`src/rtl/arb_mux_pkg.sv`:
```
// Shared constants and helpers for the arbitrated multiplexer.
package arb_mux_pkg;

  localparam int ARB_FIXED = 0;
  localparam int ARB_RR    = 1;

  // Ceiling log2 for elaboration-time width derivation.
  function automatic int clog2(input int v);
    int r;
    r = 0;
    for (int i = 0; i < 31; i++) begin
      if ((1 << i) < v) r = i + 1;
    end
    return r;
  endfunction

  // Source index width; a single channel still needs one bit.
  function automatic int sel_w(input int n);
    return (n > 1) ? clog2(n) : 1;
  endfunction

endpackage

```
`src/rtl/arb_mux_rr_grant.sv`:
```
// Combinational grant picker: fixed priority or round-robin from a pointer,
// with an optional lock that restricts eligibility to a single channel.
module rr_grant
  import arb_mux_pkg::*;
#(
  parameter int NUM_IN = 4,
  parameter int SEL_W  = 2
) (
  input  logic [NUM_IN-1:0] req,
  input  logic [SEL_W-1:0]  ptr,
  input  logic              mode,
  input  logic              lock_en,
  input  logic [SEL_W-1:0]  lock_idx,
  output logic [NUM_IN-1:0] grant,
  output logic [SEL_W-1:0]  idx,
  output logic              any
);

  logic [NUM_IN-1:0] elig;

  // Mask requests down to the locked channel while a packet is in flight.
  always_comb begin
    elig = req;
    if (lock_en) begin
      elig = '0;
      elig[lock_idx] = req[lock_idx];
    end
  end

  // Scan from the start point upward, wrapping at NUM_IN (not a power of 2).
  always_comb begin : scan_p
    int base;
    int c;
    base  = (mode == 1'(ARB_RR)) ? int'(ptr) : 0;
    c     = 0;
    grant = '0;
    idx   = '0;
    any   = 1'b0;
    for (int k = 0; k < NUM_IN; k++) begin
      c = base + k;
      if (c >= NUM_IN) c = c - NUM_IN;
      if (!any && elig[c]) begin
        any      = 1'b1;
        grant[c] = 1'b1;
        idx      = SEL_W'(c);
      end
    end
  end

endmodule

```
`src/rtl/arb_mux.sv`:
```
// N-input handshaked mux: arbitrates valid/ready sources into one registered
// output beat per cycle, with optional packet locking on in_last.
module arb_mux
  import arb_mux_pkg::*;
#(
  parameter int WIDTH    = 32,
  parameter int NUM_IN   = 4,
  parameter int ARB_MODE = 1,
  parameter int LOCK     = 0,
  parameter int SEL_W    = sel_w(NUM_IN)
) (
  input  logic                    clk,
  input  logic                    rst_n,
  input  logic [NUM_IN-1:0]       in_valid,
  input  logic [NUM_IN*WIDTH-1:0] in_data,
  input  logic [NUM_IN-1:0]       in_last,
  output logic [NUM_IN-1:0]       in_ready,
  output logic                    out_valid,
  output logic [WIDTH-1:0]        out_data,
  output logic                    out_last,
  output logic [SEL_W-1:0]        out_src,
  input  logic                    out_ready
);

  logic [SEL_W-1:0]  ptr;
  logic              locked;
  logic [SEL_W-1:0]  lock_idx;
  logic [NUM_IN-1:0] grant;
  logic [SEL_W-1:0]  g;
  logic              any;
  logic              load_en;
  logic              accept;
  logic              g_last;
  logic [SEL_W-1:0]  ptr_nxt;

  rr_grant #(
    .NUM_IN (NUM_IN),
    .SEL_W  (SEL_W)
  ) u_grant (
    .req      (in_valid),
    .ptr      (ptr),
    .mode     (ARB_MODE == ARB_RR),
    .lock_en  (locked),
    .lock_idx (lock_idx),
    .grant    (grant),
    .idx      (g),
    .any      (any)
  );

  // The register can take a beat when empty or when it is draining this cycle.
  always_comb begin
    load_en  = !out_valid || out_ready;
    accept   = rst_n && load_en && any;
    in_ready = accept ? grant : '0;
    g_last   = in_last[g];
    ptr_nxt  = (int'(g) == NUM_IN - 1) ? '0 : g + 1'b1;
  end

  // Output stage: load on accept, otherwise empty out once consumed.
  always_ff @(posedge clk or negedge rst_n) begin
    if (!rst_n) begin
      out_valid <= 1'b0;
      out_data  <= '0;
      out_last  <= 1'b0;
      out_src   <= '0;
    end else if (accept) begin
      out_valid <= 1'b1;
      out_data  <= in_data[int'(g)*WIDTH +: WIDTH];
      out_last  <= g_last;
      out_src   <= g;
    end else if (out_ready) begin
      out_valid <= 1'b0;
    end
  end

  // Round-robin pointer moves past the winner, but only at packet end when locking.
  always_ff @(posedge clk or negedge rst_n) begin
    if (!rst_n) begin
      ptr <= '0;
    end else if (ARB_MODE == ARB_RR && accept && (LOCK == 0 || g_last)) begin
      ptr <= ptr_nxt;
    end
  end

  // Lock tracks an open packet from its first non-last beat to its last beat.
  always_ff @(posedge clk or negedge rst_n) begin
    if (!rst_n) begin
      locked   <= 1'b0;
      lock_idx <= '0;
    end else if (LOCK != 0 && accept) begin
      locked <= !g_last;
      if (!g_last) lock_idx <= g;
    end
  end

endmodule

```
`config.mk`:
```
export PLATFORM = asap7
export DESIGN_NAME = arb_mux
export DESIGN_NICKNAME = d
export VERILOG_FILES = /design/src/rtl/arb_mux_pkg.sv /design/src/rtl/arb_mux_rr_grant.sv /design/src/rtl/arb_mux.sv
export SDC_FILE = /design/constraint.sdc
export NUM_CORES = 1
export LEC_CHECK = 0
export BUFFER_PORTS_ARGS = -buffer_cell BUFx4_ASAP7_75t_R
export CORE_UTILIZATION = 30
export CORNER = TC
export DETAILED_ROUTE_END_ITERATION = 12
export PLACE_DENSITY_LB_ADDON = 0.15
export SYNTH_ARGS = -nofsm -noshare
export SYNTH_HDL_FRONTEND = slang
export SYNTH_SLANG_ARGS = --single-unit
```
`constraint.sdc`:
```
# times in ps, capacitances in fF
create_clock -name clk -period 650 [get_ports clk]
set_input_delay 32.5 -clock clk [delete_from_list [all_inputs] [get_ports clk]]
set_output_delay 32.5 -clock clk [all_outputs]
set_load 1 [all_outputs]
```
==> results of run 1 <==
area by class of cell:
| cell class | count | area [um2] | area share (%) |
|---|---|---|---|
| clock buffer | 7 | 0.656 | 1.05 |
| inverter | 42 | 1.85 | 2.98 |
| multi-input combinational | 224 | 22.6 | 36.4 |
| sequential | 38 | 14.4 | 23.2 |
| tap | 86 | 2.51 | 4.03 |
| tie | 38 | 1.66 | 2.67 |
| timing repair buffer | 182 | 18.5 | 29.7 |
sequential cells by signal, indices dropped and copies added (netlist names):
signal     count
ptr            2
out_data      32
out_src        2
out_valid      1
out_last       1
cell families (layout without fill, tap and decap cells):
kind of cell,after synthesis,count (layout),synth area share (%)
other cells,1,38,0.106
buf+inv,69,231,9.76
compound gates,125,125,33.8
flops,38,38,35.1
simple gates,99,99,21.3
repair_timing:
item	in CTS	in global routing
endpoints found under the hold margin	38	0
hold buffers	1	0
gates resized for setup	0	0
final timing paths:
check	endpoint	slack [ps]	from	depth (start not counted)
worst min register to register	out_src[1]$_DFFE_PN0P_	70	out_src[1]$_DFFE_PN0P_	2
worst max-delay path	in_ready[2]	213	ptr[1]$_DFFE_PN0P_	5
worst max register to register	out_data[21]$_DFFE_PN0P_	240	ptr[1]$_DFFE_PN0P_	7
min in group clk	out_valid$_DFFE_PN0P_	7	out_ready	3
worst min-delay path	out_data[9]$_DFFE_PN0P_	3	rst_n	2
max in group asynchronous	out_data[24]$_DFFE_PN0P_	613	rst_n	2
where the power goes:
group | total [mW] | switching (mW) | internal, mW
clock | 0.0396 | 0.0226 | 0.0170
combinational | 0.183 | 0.0723 | 0.110
sequential | 0.101 | 0.00883 | 0.0919
total | 0.323 | 0.104 | 0.219
routing by layer:
| metal | track usage (%) | vias to the layer above | wire [um] |
|---|---|---|---|
| M7 | 0 | - | 0 |
| M6 | 0 | 0 | 0 |
| M5 | 5.32 | 0 | 125 |
| M4 | 3.95 | 118 | 142 |
| M3 | 14.2 | 306 | 525 |
| M2 | 17.3 | 2041 | 480 |
| M1 | - | 1508 | - |
stage by stage:
step                hold slack, ps  cells  cell area [um2]  worst slack (ps)  utilization, %
global placement              56.0    609             61.5               254            45.4
finish                        3.18    617             62.2               213            45.9
floorplan                     11.3    369             42.7               357               -
CTS                           5.25    617             62.2               213            45.9
detailed placement            55.3    609             61.5               248            45.4
global route                  2.04    617             62.2               198            45.9
Yosys cell counts:
| cell type | count | share of area (%) |
|---|---|---|
| INVx2 | 1 | 0.14 |
| DFFASRHQNx1 | 38 | 35 |
| AND2x2 | 71 | 15 |
| AOI221x1 | 1 | 0.50 |
| AO21x2 | 9 | 2.2 |
| OR4x1 | 1 | 0.25 |
| NOR2x1 | 4 | 0.85 |
| OAI22x1 | 1 | 0.35 |
| OAI21x1 | 3 | 0.85 |
| AND3x2 | 1 | 0.25 |
| AO22x1 | 3 | 0.96 |
| BUFx2 | 22 | 3.9 |
| OA21x2 | 20 | 5.0 |
| BUFx3 | 3 | 0.64 |
| AO221x1 | 34 | 12 |
| AO21x1 | 50 | 11 |
| AND3x1 | 19 | 4.0 |
| TIEHIx1 | 1 | 0.11 |
| AND2x4 | 1 | 0.35 |
| OA211x2 | 2 | 0.57 |
| NAND2x1 | 2 | 0.43 |
| AOI21x1 | 1 | 0.28 |
| OA22x2 | 1 | 0.35 |
| INVx1 | 41 | 4.4 |
| BUFx6f | 2 | 0.71 |
==> metrics.txt, run 1 <==
CP max stage delay approximately 100 ps; Die ar. 188 um2; CTS Sinks 38; Crit path buffers/inverters 2; synth warn 1; clock skew roughly 4.5 ps; Crit. End Element output pin; Worst-Margin Slew 244 ps; status completed; Final setup violation count 0; commonest non-fill, non-tap cells in the layout BUFx4 (183), AND2x2 (71), AO21x1 (50), INVx1 (41); most common cell after layout, fill and taps aside BUFx4; Fill cells around 760; grt ovf 0; Crit path max-delay family flip-flops; critical path type register to output pin; wire per inst 2.06 um; count of cell types in the netlist 25; total CTS buffers 5; Syn-to-layout area delta 51.4%; First DRT Iteration DRCs 102; RSZ-0062 raised after global routing no; largest net degree at the start of global routing 52; Slew Viols, Final 0; minimum clock period 437 ps; IO Port Bufs 178; share of cells above drive strength 1 between 50% and 60%; first-pass GRT wire length about 2000 um; Post-CTS Setup Bufs 0; P_leak 50.0 nW; Yosys reg bits 38; CTS tree built; slowest CP cell DFFASRHQNx1; total of max-cap violations 0; Max-slew headroom 23.8%; area of the core 135 um2; pwr/cell area 5190 nW/um2; root buf cell BUFx4; die height between 10 and 15 um; 1st-pass router iterations 4; RD Place Congestion 0.559; vias in the first global route 3955; power after layout 323 uW; post-synthesis sequential area ratio 35.1%; Mapped Area about 41 um2; row cnt 43; CP startpoint kind register; DR vias 3973; Final Hold Viols 0; Total Routing Usage GR under 10%; maximum VDD drop 1520 uV; Clock Path Buffers 2; Final nets 670; Initial Utilization 30.3%; CP arrival 404 ps; n_diodes 0; CP Max Fanout 17; Routed WL 1270 um; via/cell ratio approximately 6.4; Final ANT Viol Nets 0; post-synthesis cell count 332; # DRC 0; CP required approximately 620 ps; Die X 13.7 um; Clk Latency, worst-skew pair 57 ps; clk slew on worst S/H paths about 24 ps; Fmax 2290 MHz; Hold/Removal Path Class primary input to asynchronous set/reset pin; DP HPWL 943 um; H-tree Lvls 2; final period utilization 67.2%; # IOs 179; Avg Cell Area, Syn 0.124 um2; setup_tns 0 ps; Cell Chain, Critical Path INVx2 > AO21x1 > AO221x1 > AND3x2 > BUFx4
Note: power is estimated with default switching activity, not from simulation.
==> run 2, diff against run 1 <==
Settings changed: ABC_AREA from default to 1.
Clock period 650 ps to 380 ps, I/O delays scaled along.
==> run 2 against run 1 <==
Net effect:
- flip-flop and latch count stayed put
- synthesized cell count is 57% higher
- count of clock-buffer cells in the layout is 1 lower
- sequential share of layout area is 6.5 points lower
- design area is 39% higher
- critical path type unchanged
- highest routed layer unchanged
==> metrics.txt, run 2 <==
top-area cell type share of the netlist area 23.8% (-11 points); area of the core 199 um2 (+47%); n_diodes 0 (unchanged); wire per inst 1.94 um (-5.7%); Clock Path Buffers 2 (unchanged); grt ovf 0 (unchanged); Synth area leader DFFASRHQNx1; top cells by area, synth DFFASRHQNx1 (24%), NAND2x1 (14%), AOI21x1 (13%); commonest non-fill, non-tap cells in the layout BUFx4 (183), NAND2x1 (97), AOI21x1 (66), INVx1 (64), AND2x2 (59); DR vias 5176 (+30%); clk slew on worst S/H paths 24 ps (about the same); First DRT Iteration DRCs 117 (+15%); Initial Utilization 30.5% (+0.19 points); total CTS buffers 5 (unchanged); post-synthesis sequential area ratio 23.8% (-11 points); Max-slew headroom 62.1% (+38 points); register area 14.4 um2 (unchanged); CP Max Fanout 6 (-11); Mapped Area 60.7 um2 (+48%); area occupied by multi-input gates 39.6 um2 (+75%); Cell Chain, Critical Path BUFx6f > XNOR2x2 > NOR2x1 > NOR2x1 > AOI21x1 > BUFx3 > AOI211x1 > OAI21x1 > INVx1 > BUFx4; RD Place Congestion 0.547 (-2.2%); Die ar. 263 um2 (+40%); final period utilization 98.2%; Worst-Margin Slew 121 ps (-122 ps); Yosys reg bits 38 (unchanged); most common cell after layout, fill and taps aside BUFx4; Most Frequent Cell on Critical Path NOR2x1; Hold/Removal Path Class primary input to asynchronous set/reset pin; CTS tree built; Fmax 2680 MHz; Largest register FFs 32 (unchanged); largest net degree at the start of global routing 45 (-13%); Avg Cell Area, Syn 0.116 um2 (-6.1%); slowest CP cell DFFASRHQNx1; Crit path max-delay family buffers and inverters; total of max-cap violations 0 (unchanged); Syn-to-layout area delta 42.2%; top flop regs out_data x32, out_src x2, ptr x2; Routed WL 1670 um (+31%); Reg with most FFs out_data; Total Routing Usage GR 7.83% (-0.37 points); Worst Setup SP ptr[0]$_DFFE_PN0P_; 1st-pass router iterations 3 (-1); CP required 361 ps (-257 ps); first-pass GRT wire length 2630 um (+34%); CTS Sinks 38 (unchanged); CP arrival 354 ps (-50 ps); r2r startpoint ptr[0]$_DFFE_PN0P_; # DRC 0 (unchanged); Final Hold Viols 0 (unchanged); root buf cell BUFx4; Final ANT Viol Nets 0 (unchanged); IO Port Bufs 178 (unchanged); status completed; share of cells above drive strength 1 41.7% (-14 points); via/cell ratio 6.02 (-6.5%); die height 16.2 um (+18%); post-synthesis cell count 522 (+57%); synth warn 1 (unchanged); Clk Latency, worst-skew pair 57 ps (about the same); Core Util, Final 43.4% (-2.5 points); Slew Viols, Final 0 (unchanged); CP max stage delay 66 ps (-34 ps); ys flop type DFFASRHQNx1; Final nets 895 (+34%); H-tree Lvls 2 (unchanged); DP HPWL 1310 um (+39%); setup_tns 0 ps (unchanged); most common cell in the netlist NAND2x1; pre-CTS setup slack 7.61 ps (-240 ps); minimum clock period around 370 ps; non-filler cells, final 860 (+39%); asr flop ratio synth 100% (unchanged); # IOs 179 (unchanged); clock skew 2.89 ps (-1.57 ps); most common library cells after synthesis NAND2x1 (100), AOI21x1 (66), INVx1 (66), AND2x2 (60), OAI21x1 (45); Inst Count DP 834 (+37%); final worst slack 6.98 ps (-206 ps); Fill cells 1079 (+43%); Crit path buffers/inverters 4 (+2); RSZ-0062 raised after global routing yes; critical path type register to output pin; Final setup violation count 0 (unchanged); vias in the first global route 5335 (+35%); count of cell types in the netlist 29 (+16%); Die X 16.2 um (+18%); row cnt 52 (+21%); CP startpoint kind register; Crit. End Element output pin
[run 2: cell types whose count changed after synthesis, sizes merged, moves of 5 or more]
cell   change
INV       +26
NAND2    +101
AO21      -57
OR3        +5
NAND3     +26
OA21      -18
AOI21     +65
AND2      -12
OAI21     +42
AO221     -34
BUF       +10
NOR2      +23
AND3      +13
[run 2: worst paths after layout]
path	cells past startpoint	slack (ps)	end
hold reg to reg	1	62	out_valid$_DFFE_PN0P_
min in group clk	4	3	out_data[1]$_DFFE_PN0P_
hold / removal	2	2	out_data[28]$_DFFE_PN0P_
setup reg to reg	13	11	out_data[0]$_DFFE_PN0P_
setup / recovery	10	7	in_ready[1]
max in group asynchronous	2	349	out_data[14]$_DFFE_PN0P_
[run 2: repair_timing]
item                       CTS  global route
hold buffers                 2             3
setup endpoints to repair    4            19
gates cloned                 2             0
resized for setup            4             8
setup buffers                8             5
pin swaps                    6            13
hold endpoints to repair     1             3
[run 2: logic make-up after synthesis]
family                 after synthesis  synth area share (%)
other                                1                0.0721
AO/OA/AOI/OAI                      120                  23.2
XOR/XNOR                             2                 0.529
flip-flops                          38                  23.8
buffers and inverters              105                  11.6
AND/OR/NAND/NOR                    256                  40.9
[run 2: stage by stage]
stage / instance area, um2 / hold WS (ps)
final: 86.3 / 1.67
after detailed placement: 83.4 / 40.1
after global placement: 83.4 / 39.0
after CTS: 85.2 / 0.663
after global routing: 86.3 / 0.235
after floorplan: 62.3 / -2.16
[run 2: worst reg2reg max path: cells and delay by family, from the launching register on]
| family | cells | stage delay (ps) |
|---|---|---|
| simple gates | 7 | 155 |
| compound gates | 3 | 47 |
| buf+inv | 3 | 82 |
| flops | 1 | 68 |
[run 2: layout make-up]
type / count / area share, %
Timing Repair Buffer: 227 / 27.5
Clock inverter: 1 / 0.0845
Multi-Input combinational cell: 378 / 45.9
Tap cell: 104 / 3.52
Inverter: 68 / 3.58
Sequential cell: 38 / 16.7
Tie cell: 38 / 1.93
Clock buffer: 6 / 0.794
[run 2: routing by layer]
| layer | routed length, um | global-route usage, % | vias up |
|---|---|---|---|
| M1 | - | - | 2079 |
| M2 | 692 | 18.6 | 2728 |
| M3 | 708 | 13.9 | 294 |
| M4 | 186 | 3.45 | 75 |
| M5 | 85 | 2.53 | 0 |
| M6 | 0 | 0 | 0 |
| M7 | 0 | 0 | - |
Power of run 2 is not shown: default switching activity piles up to over one toggle a cycle in this logic, so the estimate is an artifact.
